[config.mk]
export PLATFORM = ihp-sg13g2
export DESIGN_NAME = pixel_clock_tx
export DESIGN_NICKNAME = d
export VERILOG_FILES = /design/src/rtl/pixel_clock_tx.sv
export SDC_FILE = /design/constraint.sdc
export NUM_CORES = 1
export LEC_CHECK = 0
export BUFFER_PORTS_ARGS = -buffer_cell sg13g2_buf_4
export CAP_MARGIN = 20
export CORE_MARGIN = 20
export CORE_UTILIZATION = 61
export CTS_CLUSTER_DIAMETER = 100
export CTS_CLUSTER_SIZE = 8
export DETAILED_ROUTE_END_ITERATION = 10
export PLACE_DENSITY_LB_ADDON = 0.25
export SLEW_MARGIN = 0
export SYNTH_ARGS = -nofsm -noshare
export SYNTH_HDL_FRONTEND = slang
export SYNTH_SLANG_ARGS = --single-unit
[constraint.sdc]
create_clock -name pixelClockX6 -period 2.35 [get_ports pixelClockX6]
set_clock_uncertainty 0.2 [all_clocks]
set_input_delay 0 -clock pixelClockX6 [delete_from_list [all_inputs] [get_ports pixelClockX6]]
set_output_delay 0 -clock pixelClockX6 [all_outputs]
set_load 0.1 [all_outputs]
[src/rtl/pixel_clock_tx.sv]
// Transmit-side pixel clock regenerator: divides the x6 system clock down to a pixel clock
// and launches buffered pixel words so they are stable around each regenerated rising edge.
module pixel_clock_tx #(
    parameter int unsigned           DATA_WIDTH      = 8,
    parameter int unsigned           FIFO_DEPTH      = 4,
    parameter int unsigned           CLK_HIGH_PHASES = 3,
    parameter int unsigned           LAUNCH_PHASE    = 3,
    parameter logic [DATA_WIDTH-1:0] BLANK_VALUE     = '0
) (
    input  logic                          pixelClockX6,
    input  logic                          reset,
    input  logic                          enable,
    input  logic [DATA_WIDTH-1:0]         pixelData,
    input  logic                          pixelValid,
    output logic                          pixelReady,
    output logic                          pixelClockOut,
    output logic [DATA_WIDTH-1:0]         pixelDataOut,
    output logic [2:0]                    pixelClockPhase,
    output logic                          underflow,
    input  logic                          underflowClear,
    output logic [$clog2(FIFO_DEPTH):0]   fifoLevel
);

    localparam int unsigned PtrW = $clog2(FIFO_DEPTH);
    localparam int unsigned LvlW = PtrW + 1;

    localparam logic [LvlW-1:0] LvlFull   = LvlW'(FIFO_DEPTH);
    localparam logic [LvlW-1:0] LvlHalf   = LvlW'(FIFO_DEPTH / 2);
    localparam logic [2:0]      PhaseLast = 3'd5;
    localparam logic [2:0]      HighPh    = 3'(CLK_HIGH_PHASES);
    localparam logic [2:0]      LaunchPh  = 3'(LAUNCH_PHASE - 1);

    typedef enum logic [1:0] {
        StIdle,
        StPrime,
        StRun
    } state_e;

    state_e                  state_q, state_d;
    logic [2:0]              phase_q, phase_d;
    logic                    clk_q, clk_d;
    logic [DATA_WIDTH-1:0]   data_q, data_d;
    logic                    uf_q, uf_d;
    logic [PtrW-1:0]         wptr_q, wptr_d;
    logic [PtrW-1:0]         rptr_q, rptr_d;
    logic [LvlW-1:0]         level_q, level_d;
    logic [DATA_WIDTH-1:0]   mem_q [FIFO_DEPTH];
    logic [DATA_WIDTH-1:0]   mem_d [FIFO_DEPTH];

    logic wrap;
    logic launch;
    logic push;
    logic pop;
    logic uf_set;

    assign pixelReady      = (level_q != LvlFull);
    assign pixelClockOut   = clk_q;
    assign pixelDataOut    = data_q;
    assign pixelClockPhase = phase_q;
    assign underflow       = uf_q;
    assign fifoLevel       = level_q;

    always_comb begin
        wrap    = (phase_q == PhaseLast);
        launch  = (phase_q == LaunchPh);
        phase_d = wrap ? 3'd0 : phase_q + 3'd1;
        push    = pixelValid && pixelReady;

        state_d = state_q;
        clk_d   = 1'b0;
        data_d  = data_q;
        pop     = 1'b0;
        uf_set  = 1'b0;

        unique case (state_q)
            StIdle: begin
                data_d = BLANK_VALUE;
                if (enable) begin
                    state_d = StPrime;
                end
            end
            StPrime: begin
                data_d = BLANK_VALUE;
                if (!enable) begin
                    state_d = StIdle;
                end else if (wrap && (level_q >= LvlHalf)) begin
                    // Rise together with the phase wrap so the first high cycle is phase 0.
                    state_d = StRun;
                    clk_d   = 1'b1;
                end
            end
            StRun: begin
                clk_d = (phase_d < HighPh);
                if (launch) begin
                    if (level_q != '0) begin
                        pop    = 1'b1;
                        data_d = mem_q[rptr_q];
                    end else begin
                        data_d = BLANK_VALUE;
                        uf_set = 1'b1;
                    end
                end
                // Stop only at a period boundary so the last clock pulse is never truncated.
                if (!enable && wrap) begin
                    state_d = StIdle;
                    clk_d   = 1'b0;
                    data_d  = BLANK_VALUE;
                end
            end
            default: begin
                state_d = StIdle;
                data_d  = BLANK_VALUE;
            end
        endcase

        uf_d = uf_set | (uf_q & ~underflowClear);
    end

    always_comb begin
        mem_d  = mem_q;
        wptr_d = wptr_q;
        rptr_d = rptr_q;
        if (push) begin
            mem_d[wptr_q] = pixelData;
            wptr_d        = wptr_q + PtrW'(1);
        end
        if (pop) begin
            rptr_d = rptr_q + PtrW'(1);
        end
        unique case ({push, pop})
            2'b10:   level_d = level_q + LvlW'(1);
            2'b01:   level_d = level_q - LvlW'(1);
            default: level_d = level_q;
        endcase
    end

    always_ff @(posedge pixelClockX6) begin
        if (reset) begin
            state_q <= StIdle;
            phase_q <= 3'd0;
            clk_q   <= 1'b0;
            data_q  <= BLANK_VALUE;
            uf_q    <= 1'b0;
            wptr_q  <= '0;
            rptr_q  <= '0;
            level_q <= '0;
        end else begin
            state_q <= state_d;
            phase_q <= phase_d;
            clk_q   <= clk_d;
            data_q  <= data_d;
            uf_q    <= uf_d;
            wptr_q  <= wptr_d;
            rptr_q  <= rptr_d;
            level_q <= level_d;
        end
    end

    // Storage needs no reset: the level and pointers alone define what is valid.
    always_ff @(posedge pixelClockX6) begin
        mem_q <= mem_d;
    end

endmodule

==> summary.md, run 1 <==
| Metric | Value |
|---|---|
| #FFs+latches synth | `54` |
| Fin crit period | `1620 ps` |
| Avg WL per Cell | `24.6 um` |
| Root Buffer | `buf_4` |
| Final std cells w/o fill | `295` |
| TritonCTS clock tree | `done` |
| Number of port buffers | `29` |
| Final Max Tran Viols | `0` |
| Worst path required time | `2260 ps` |
| # resized after CTS | `0` |
| Die ar. | `15,700 um^2` |
| Antenna diodes | `0` |
| Total CTS buffers | `9` |
| Fraction of layout cells with a size suffix above 1 | `0.153` |
| GRT Resource Usage Total | `0.0667` |
| TritonRoute pass-1 iters | `4` |
| Cell Area, Synth | `4450 um^2` |
| Comb pwr share | `0.118` |
| First-pass GRT wire length | `11.6 mm` |
| Initial antenna violation count | `0` |
| Gpl congestion | `0.472` |
| Worst hold path class | `in2reg` |
| Tap Cells | `0` |
| Drt drc | `0` |
| Clock power frac | `0.156` |
| Synthesized netlist cell count | `192` |
| Seq pwr share | `0.726` |
| Max_slew headroom | `0.785` |
| Vias post-DR | `1,638` |
| Row cnt | `21` |
| WP data arrival | `1530 ps` |
| Post-DP Area | `5220 um^2` |
| Setup crit end kind | `flop` |
| Power per cell area | `383 nW/um^2` |
| Die width | `125 um` |
| Initial Util | `0.659` |
| Metal3 wire length | `3.04 mm` |
| HP Start | `reset` |
| R2R Path End | `mem_q[11]$_DFFE_PP_` |
| Synth Warn # | `1` |
| Hold Path Sink | `pixelClockPhase[1]$_SDFF_PP0_` |
| Metal2 WL | `4.11 mm` |
| Final ANT Viol Nets | `0` |
| Routed Wire Length | `7.26 mm` |
| Critical path type | `reg2reg` |
| Number of hold violations in the final report | `0` |
| HPWL after DPL | `5.30 mm` |
| Pin count of the biggest net entering global routing | `9` |
| Worst skew pair latency | `230 ps` |
| H-tree level count | `3` |
| RSZ-0062 raised after global routing | `false` |
| Avg Cell Area, Syn | `23.2 um^2` |
| Placed Cells | `272` |
| Maximum vdd ir drop | `2.65 mV` |
| Worst Max-Slew Pin Slew | `539 ps` |
| Final setup viols | `0` |
| Register area share after synthesis | `0.595` |
| DR vias/cell | `5.55` |
| Area contributors post-synth | `dfrbpq_1, mux2_1, mux4_1` |
| FF-to-FF setup slack | `730 ps` |
| Sw frac | `0.170` |
| CTS Sinks | `54` |
| Yosys top cell area share | `0.595` |
| Worst Hold Depth | `3` |
| WL Metal4 | `110 um` |
| Switching power total | `0.362 mW` |
| Core box area | `6740 um^2` |
| Status | `finished, final reports clean` |
| Tcrit/Tclk final | `0.690` |
| Max Buffers Root-to-Sink | `2` |
| Internal | `1.77 mW` |
| Setup TNS | `0 ps` |
| Most frequent cells in the layout | `dfrbpq_1, tiehi, buf_4` |
| Maxcap violations | `0` |
| 1st-iter DRT viols | `93` |
| Vias in the first global route | `1,726` |
| RR Startpoint | `fifoLevel[0]$_SDFFE_PP0P_` |
| # nets final | `308` |
| IO Pins | `30` |
| Die Y | `125 um` |
| Crit Path Max Fanout | `8` |
| Tot Pwr | `2.13 mW` |
| Final global-route overflow total | `0` |
| CP Launch Type | `flop` |
| Clock slew at reported path FFs | `50 ps` |
| Finished Cell Area | `5560 um^2` |
| Max-fanout violation count | `0` |
| Cell variety after synth | `30` |
| Worst Reg-to-Reg Cells | `4` |
| Synth area leader | `dfrbpq_1` |
| Leakage | `117 nW` |
| Area grow syn2layout | `25.0%` |
| Fmax | `0.617 GHz` |
-- worst max-delay path by stage --
stage / startpoint / cells past startpoint / endpoint
after floorplan: fifoLevel[0]$_SDFFE_PP0P_ / 5 / mem_q[24]$_DFFE_PP_
after global placement: fifoLevel[0]$_SDFFE_PP0P_ / 4 / mem_q[11]$_DFFE_PP_
after detailed placement: fifoLevel[0]$_SDFFE_PP0P_ / 4 / mem_q[11]$_DFFE_PP_
after CTS: fifoLevel[0]$_SDFFE_PP0P_ / 4 / mem_q[11]$_DFFE_PP_
after global routing: fifoLevel[0]$_SDFFE_PP0P_ / 4 / mem_q[11]$_DFFE_PP_
final: fifoLevel[0]$_SDFFE_PP0P_ / 4 / mem_q[11]$_DFFE_PP_
-- cells in the mapped netlist, drive strengths merged --
master / count
nor2b: 4
and3: 1
nor3: 4
or2: 2
nand3b: 2
nand3: 1
nand2b: 6
nor4: 3
mux4: 8
nor2: 25
a21oi: 6
buf: 8
xnor2: 3
dfrbpq: 54
nand2: 7
xor2: 2
o21ai: 3
inv: 7
tiehi: 1
mux2: 33
and2: 1
a22oi: 11
-- logic make-up (layout without fill, tap and decap cells) --
logic type | count (synthesis) | in the layout | share of synthesized area
flip-flops | 54 | 54 | 0.595
multiplexers | 41 | 41 | 0.203
other | 1 | 54 | 0.00163
AND/OR/NAND/NOR | 56 | 56 | 0.112
buffers and inverters | 15 | 65 | 0.0257
AO/OA/AOI/OAI | 20 | 20 | 0.0464
XOR/XNOR | 5 | 5 | 0.0163
-- flip-flops by register name (all words and copies together), names as in the netlist --
signal	cells
fifoLevel	3
mem_q	32
pixelClockOut	1
pixelClockPhase	3
pixelDataOut	8
rptr_q	2
state_q	2
underflow	1
wptr_q	2
-- metrics by stage --
stage | hold slack [ps] | util | worst slack [ps]
after CTS | 92.0 | 0.824 | 724
after global routing | 90.7 | 0.824 | 606
after floorplan | -140 | - | 724
final | 110 | 0.824 | 730
after global placement | -34.1 | 0.774 | 806
after detailed placement | -33.5 | 0.774 | 745
-- area by class of cell --
cell class              count  area, um^2
clock inverters             2        10.9
multi-input cells         122        1680
repair buffers             47         660
flip-flops and latches     54        2650
inverters                   7        39.9
clock buffers               9         131
fillers                   227        1180
tie cells                  54         392
-- worst max-delay path, stage by stage (launching register included) --
cell and delay [ps]:
dfrbpq_1 280, nor2_2 90, a21oi_2 180, nand3b_1 510, mux2_1 250
-- power groups by stage --
stage	clock [mW]	combinational, mW	sequential (mW)
after detailed placement	0	0.233	1.56
after global placement	0	0.226	1.55
after CTS	0.339	0.248	1.54
after global routing	0.367	0.268	1.56
after floorplan	0	0.166	1.55
final	0.332	0.251	1.54
-- per-layer routing --
metal / track usage / part of all wire
Metal2: 0.178 / 0.57
Metal3: 0.0974 / 0.42
Metal4: 0.00179 / 0.015
Metal5: 0 / 0
-- what timing repair did --
action | 4_1_cts | 5_1_grt
hold buffers | 12 | 0
endpoints found under the hold margin | 53 | 0
setup buffers | 0 | 0
No activity file was read; power rests on OpenSTA's default activity.
==> inputs of run 2 (changes only) <==
CORE_UTILIZATION = 57   (was 61)
clock period = 1.69 ns   (was 2.35 ns; I/O delays follow)
==> summary.md, run 2 (synthesis gave the netlist of run 1 again) <==
| Metric | Value |
|---|---|
| Die ar. | `16,500 um^2 (+4.8%)` |
| Routed Wire Length | `7.09 mm (-2.3%)` |
| Final ANT Viol Nets | `0 (unchanged)` |
| Tcrit/Tclk final | `0.911 (+0.222)` |
| CP Launch Type | `flop` |
| Setup crit end kind | `flop` |
| Max reg flops | `32 (unchanged)` |
| Worst path required time | `1610 ps (-650 ps)` |
| Area grow syn2layout | `25.6%` |
| Die width | `128 um (+2.3%)` |
| Number of hold violations in the final report | `0 (unchanged)` |
| Maxcap violations | `0 (unchanged)` |
| Initial antenna violation count | `0 (unchanged)` |
| Top cell by count, worst path | `buf_1` |
| Largest Register | `mem_q` |
| DR vias/cell | `5.27 (-5.1%)` |
| Drt drc | `0 (unchanged)` |
| Worst hold path class | `in2reg` |
| Critical path buffers and inverters | `2 (+2)` |
| Final global-route overflow total | `0 (unchanged)` |
| IO Pins | `30 (unchanged)` |
| Post-DP Area | `5250 um^2 (+0.45%)` |
| TritonRoute pass-1 iters | `4 (unchanged)` |
| Power per cell area | `528 nW/um^2 (+38%)` |
| Fillers | `298 (+31%)` |
| Pin count of the biggest net entering global routing | `9 (unchanged)` |
| Placed Cells | `274 (+0.74%)` |
| Worst Max-Slew Pin Slew | `540 ps (+1.17 ps)` |
| Critical path type | `reg2reg` |
| Gpl congestion | `0.474 (+0.30%)` |
| Core box area | `7300 um^2 (+8.3%)` |
| Antenna diodes | `0 (unchanged)` |
| Status | `finished, final reports clean` |
| 1st-iter DRT viols | `58 (-38%)` |
| Fmax | `0.649 GHz (+5.2%)` |
| Maximum vdd ir drop | `3.49 mV (+32%)` |
| Crit Path Max Fanout | `8 (unchanged)` |
| Vias post-DR | `1,565 (-4.5%)` |
| Tap Cells | `0 (unchanged)` |
| Finished Cell Area | `5580 um^2 (+0.46%)` |
| Final std cells w/o fill | `297 (+0.68%)` |
| Initial Util | `0.609 (-0.0506)` |
| Vias in the first global route | `1,741 (+0.87%)` |
| Max-fanout violation count | `0 (unchanged)` |
| Max Buffers Root-to-Sink | `2 (unchanged)` |
| TritonCTS clock tree | `done` |
| Final Max Tran Viols | `0 (unchanged)` |
| Root Buffer | `buf_4` |
| Die Y | `128 um (+2.3%)` |
| Leakage | `145 nW (+24%)` |
| CTS Sinks | `54 (unchanged)` |
| Layout Utilization | `0.765 (-0.0598)` |
| First-pass GRT wire length | `11.3 mm (-2.7%)` |
| Max_slew headroom | `0.785 (about the same)` |
| Total CTS buffers | `9 (unchanged)` |
| Slowest CP cell | `dfrbpq_1` |
| Worst skew pair latency | `230 ps (about the same)` |
| Avg WL per Cell | `23.9 um (-3.0%)` |
| Worst slack, placed | `139 ps (-606 ps)` |
| WP data arrival | `1460 ps (-70 ps)` |
| Row cnt | `22 (+4.8%)` |
| Crit path max-delay family | `simple AND/OR/NAND/NOR gates` |
| Number of port buffers | `29 (unchanged)` |
| CP cell instances | `nor2_2 -> a21oi_2 -> buf_1 -> nand2_1 -> or2_2 -> buf_1 -> mux2_1` |
| Fin worst setup slack | `150 ps (-579 ps)` |
| RSZ-0062 raised after global routing | `false` |
| Most frequent cells in the layout | `dfrbpq_1, tiehi, buf_4` |
| GRT Resource Usage Total | `0.0636 (-0.00308)` |
| Fin crit period | `1540 ps (-80.8 ps)` |
| Final setup viols | `0 (unchanged)` |
| # nets final | `310 (+0.65%)` |
| Clock slew at reported path FFs | `50 ps (about the same)` |
| HPWL after DPL | `5.48 mm (+3.3%)` |
| Fraction of layout cells with a size suffix above 1 | `0.162 (+0.00907)` |
| CP max stage delay | `270 ps (-240 ps)` |
| Setup TNS | `0 ps (unchanged)` |
| H-tree level count | `3 (unchanged)` |
run 2: cell count changes in the layout (fill, tap and decap cells not counted):
cell,before,now
or2_2,0,1
buf_2,0,1
or2_1,2,1
buf_4,38,39
run 2: routing by layer:
metal | GRT usage | wire length (um)
Metal5 | 0 | 0
Metal2 | 0.164 | 3940
Metal4 | 0 | 39
Metal3 | 0.0981 | 3110
run 2: timing repair:
action / CTS / global route
setup buffers: 0 / 0
endpoints found under the setup margin: 0 / 4
gates resized for setup: 0 / 1
hold buffers: 12 / 0
endpoints found under the hold margin: 54 / 0
run 2: path summary, 6_finish.rpt:
path / startpoint / endpoint / slack (ps) / cells past startpoint
max: fifoLevel[0]$_SDFFE_PP0P_ / mem_q[20]$_DFFE_PP_ / 150 / 7
min: reset / wptr_q[1]$_SDFFE_PP0P_ / 100 / 3
max reg2reg: fifoLevel[0]$_SDFFE_PP0P_ / mem_q[20]$_DFFE_PP_ / 150 / 7
min reg2reg: state_q[1]$_SDFFE_PP0P_ / state_q[0]$_SDFFE_PP0P_ / 120 / 1
run 2: worst reg2reg max path, delay by kind of cell (launching register included):
family                 cells  stage delay, ps
AOI/OAI and AO/OA          1              90
buffers and inverters      2             310
DFF                        1             270
muxes                      1             160
and+or+nand+nor            3             400
run 2: report_power, final:
part | internal [mW] | total [mW] | switching (mW)
sequential | 2.05 | 2.14 | 0.0960
combinational | 0.208 | 0.344 | 0.136
clock | 0.200 | 0.461 | 0.261
run 2: final cells by class:
class | instances | area [um^2] | area share
Tie cell | 54 | 392 | 0.0702
Clock inverter | 2 | 10.9 | 0.00195
Timing Repair Buffer | 49 | 684 | 0.122
Sequential cell | 54 | 2650 | 0.474
Clock buffer | 9 | 131 | 0.0234
Multi-Input combinational cell | 122 | 1680 | 0.301
Inverter | 7 | 39.9 | 0.00715
run 2: metrics by stage:
stage	total power, mW	hold slack (ps)
6_report	2.95	98.7
5_1_grt	3.04	93.5
3_5_place_dp	2.50	-36.4
4_1_cts	2.96	87.2
3_3_place_gp	2.48	-33.8
2_1_floorplan	2.39	-140
==> inputs of run 3 (changes only) <==
BUFFER_PORTS_ARGS = default   (was -buffer_cell sg13g2_buf_4)
CORE_UTILIZATION = 61   (was 57)
DONT_BUFFER_PORTS = 1   (was default)
==> summary.md, run 3 (synthesis gave the netlist of run 1 again) <==
| Metric | Value |
|---|---|
| Status | `finished, final reports clean` |
| Seq pwr share | `0.734 (+0.007)` |
| Routed Wire Length | `6.56 mm (-7.5%)` |
| CP max stage delay | `410 ps (+140 ps)` |
| Clock power frac | `0.155 (about the same)` |
| Comb pwr share | `0.111 (-0.006)` |
| Vias post-DR | `1,554 (-0.70%)` |
| Root Buffer | `buf_4` |
| First-pass GRT wire length | `10.2 mm (-9.8%)` |
| Setup crit end kind | `output pin` |
| Maximum vdd ir drop | `4.56 mV (+31%)` |
| Row cnt | `21 (-4.5%)` |
| Metal3 wire length | `2.89 mm (-7.2%)` |
| Fin crit period | `1550 ps (+10.1 ps)` |
| DR vias/cell | `5.43 (+3.1%)` |
| Max reg flops | `32 (unchanged)` |
| Max layer used | `Metal4` |
| Max Buffers Root-to-Sink | `2 (unchanged)` |
| Final Max Tran Viols | `0 (unchanged)` |
| RSZ-0062 raised after global routing | `false` |
| Internal | `2.44 mW (-0.73%)` |
| TritonRoute pass-1 iters | `5 (+1)` |
| Die ar. | `15,700 um^2 (-4.5%)` |
| Fraction of layout cells with a size suffix above 1 | `0.0629 (-0.0987)` |
| Worst path required time | `1490 ps (-120 ps)` |
| Final ANT Viol Nets | `0 (unchanged)` |
| Tcrit/Tclk final | `0.917 (+0.00599)` |
| TritonCTS clock tree | `done` |
| Initial antenna violation count | `0 (unchanged)` |
| Gpl congestion | `0.466 (-1.6%)` |
| Most frequent cells in the layout | `dfrbpq_1, tiehi, mux2_1` |
| WL Metal4 | `131 um (+240%)` |
| WP data arrival | `1350 ps (-110 ps)` |
| Leakage | `125 nW (-13%)` |
| CP cell instances | `buf_1 -> nand2_1 -> buf_1` |
| Setup TNS | `0 ps (unchanged)` |
| Hold_buf cts | `12 (unchanged)` |
| Max_slew headroom | `0.796 (+0.0116)` |
| Final global-route overflow total | `0 (unchanged)` |
| Number of hold violations in the final report | `0 (unchanged)` |
| Number of port buffers | `0 (-100%)` |
| Top cell by count, worst path | `buf_1` |
| Postcts setup bufs | `0 (unchanged)` |
| Sw frac | `0.162 (-0.00500)` |
| Fmax | `0.645 GHz (-0.65%)` |
| Vias in the first global route | `1,588 (-8.8%)` |
| Core box area | `6740 um^2 (-7.7%)` |
| Drt drc | `0 (unchanged)` |
| CP Launch Type | `flop` |
| Switching power total | `0.472 mW (-4.3%)` |
| Avg WL per Cell | `22.9 um (-3.9%)` |
| Critical path buffers and inverters | `2 (unchanged)` |
| Maxcap violations | `0 (unchanged)` |
| Crit Path Max Fanout | `5 (-3)` |
| Slowest CP cell | `buf_1` |
| Die Y | `125 um (-2.3%)` |
| Area grow syn2layout | `19.0%` |
| Clock slew at reported path FFs | `50 ps (about the same)` |
| H-tree level count | `3 (unchanged)` |
| Antenna diodes | `0 (unchanged)` |
| Largest Register | `mem_q` |
| Worst slack, placed | `312 ps (+173 ps)` |
| Tap Cells | `0 (unchanged)` |
| Fin worst setup slack | `140 ps (-10.1 ps)` |
| Final setup viols | `0 (unchanged)` |
| Total CTS buffers | `9 (unchanged)` |
| 1st-iter DRT viols | `79 (+36%)` |
| Die width | `125 um (-2.3%)` |
| # nets final | `299 (-3.5%)` |
| Worst Max-Slew Pin Slew | `511 ps (-29.2 ps)` |
| GRT Resource Usage Total | `0.0595 (-0.00408)` |
| Worst hold path class | `in2reg` |
| Power per cell area | `550 nW/um^2 (+4.1%)` |
| # resized after CTS | `0 (unchanged)` |
| HPWL after DPL | `4.92 mm (-10%)` |
| CTS Sinks | `54 (unchanged)` |
| Critical path type | `reg2out` |
| Metal2 WL | `3.54 mm (-10%)` |
| Max-fanout violation count | `0 (unchanged)` |
| Crit path max-delay family | `buffers and inverters` |
| Initial Util | `0.659 (+0.0506)` |
| Worst skew pair latency | `230 ps (about the same)` |
| Layout Utilization | `0.785 (+0.0202)` |
| IO Pins | `30 (unchanged)` |
| Pin count of the biggest net entering global routing | `16 (+7)` |
run 3: cell types whose count changed in the layout (fill, tap and decap cells not counted):
| cell | change |
|---|---|
| buf_1 | +18 |
| or2_1 | +1 |
| buf_4 | -29 |
| or2_2 | -1 |
run 3: per-stage QoR:
stage                     hold WS, ps  std cells  instance area, um^2  power, mW
after floorplan                  -140        245                 4830       2.39
after global placement           -141        261                 4940       2.44
after detailed placement         -140        261                 4940       2.46
after CTS                        73.2        284                 5280       2.93
after global routing             91.9        286                 5290       3.01
final                            85.7        286                 5290       2.91
run 3: power by group through the flow:
stage / sequential, mW / combinational (mW) / clock [mW]
finish: 2.14 / 0.323 / 0.452
global route: 2.15 / 0.349 / 0.503
CTS: 2.14 / 0.324 / 0.469
detailed placement: 2.16 / 0.296 / 0
global placement: 2.16 / 0.288 / 0
floorplan: 2.16 / 0.230 / 0
run 3: worst paths after layout:
| check | start | endpoint | cells after the start | slack, ps |
|---|---|---|---|---|
| worst min register to register | state_q[0]$_SDFFE_PP0P_ | state_q[1]$_SDFFE_PP0P_ | 2 | 110 |
| worst max register to register | pixelClockPhase[2]$_SDFF_PP0_ | fifoLevel[1]$_SDFFE_PP0P_ | 5 | 310 |
| worst min-delay path | underflowClear | underflow$_SDFF_PP0_ | 4 | 90 |
| worst max-delay path | fifoLevel[2]$_SDFFE_PP0P_ | pixelReady | 3 | 140 |
run 3: metal layers:
metal | vias up | global-route usage
Metal1 | 858 | -
Metal2 | 675 | 0.154
Metal3 | 21 | 0.0920
Metal4 | 0 | 0
Metal5 | - | 0
run 3: final cells by class:
cell class                      count  area (um^2)
Timing Repair Buffer               38          394
Tie cell                           54          392
Multi-Input combinational cell    122         1680
Clock inverter                      2         10.9
Clock buffer                        9          131
Inverter                            7         39.9
Fill cell                         244         1450
Sequential cell                    54         2650
run 3: tightest hold or removal path: cells and delay by family:
kind	cells	cell delay (ps)
buffers and inverters	2	380
AOI/OAI and AO/OA	1	70
and+or+nand+nor	1	40
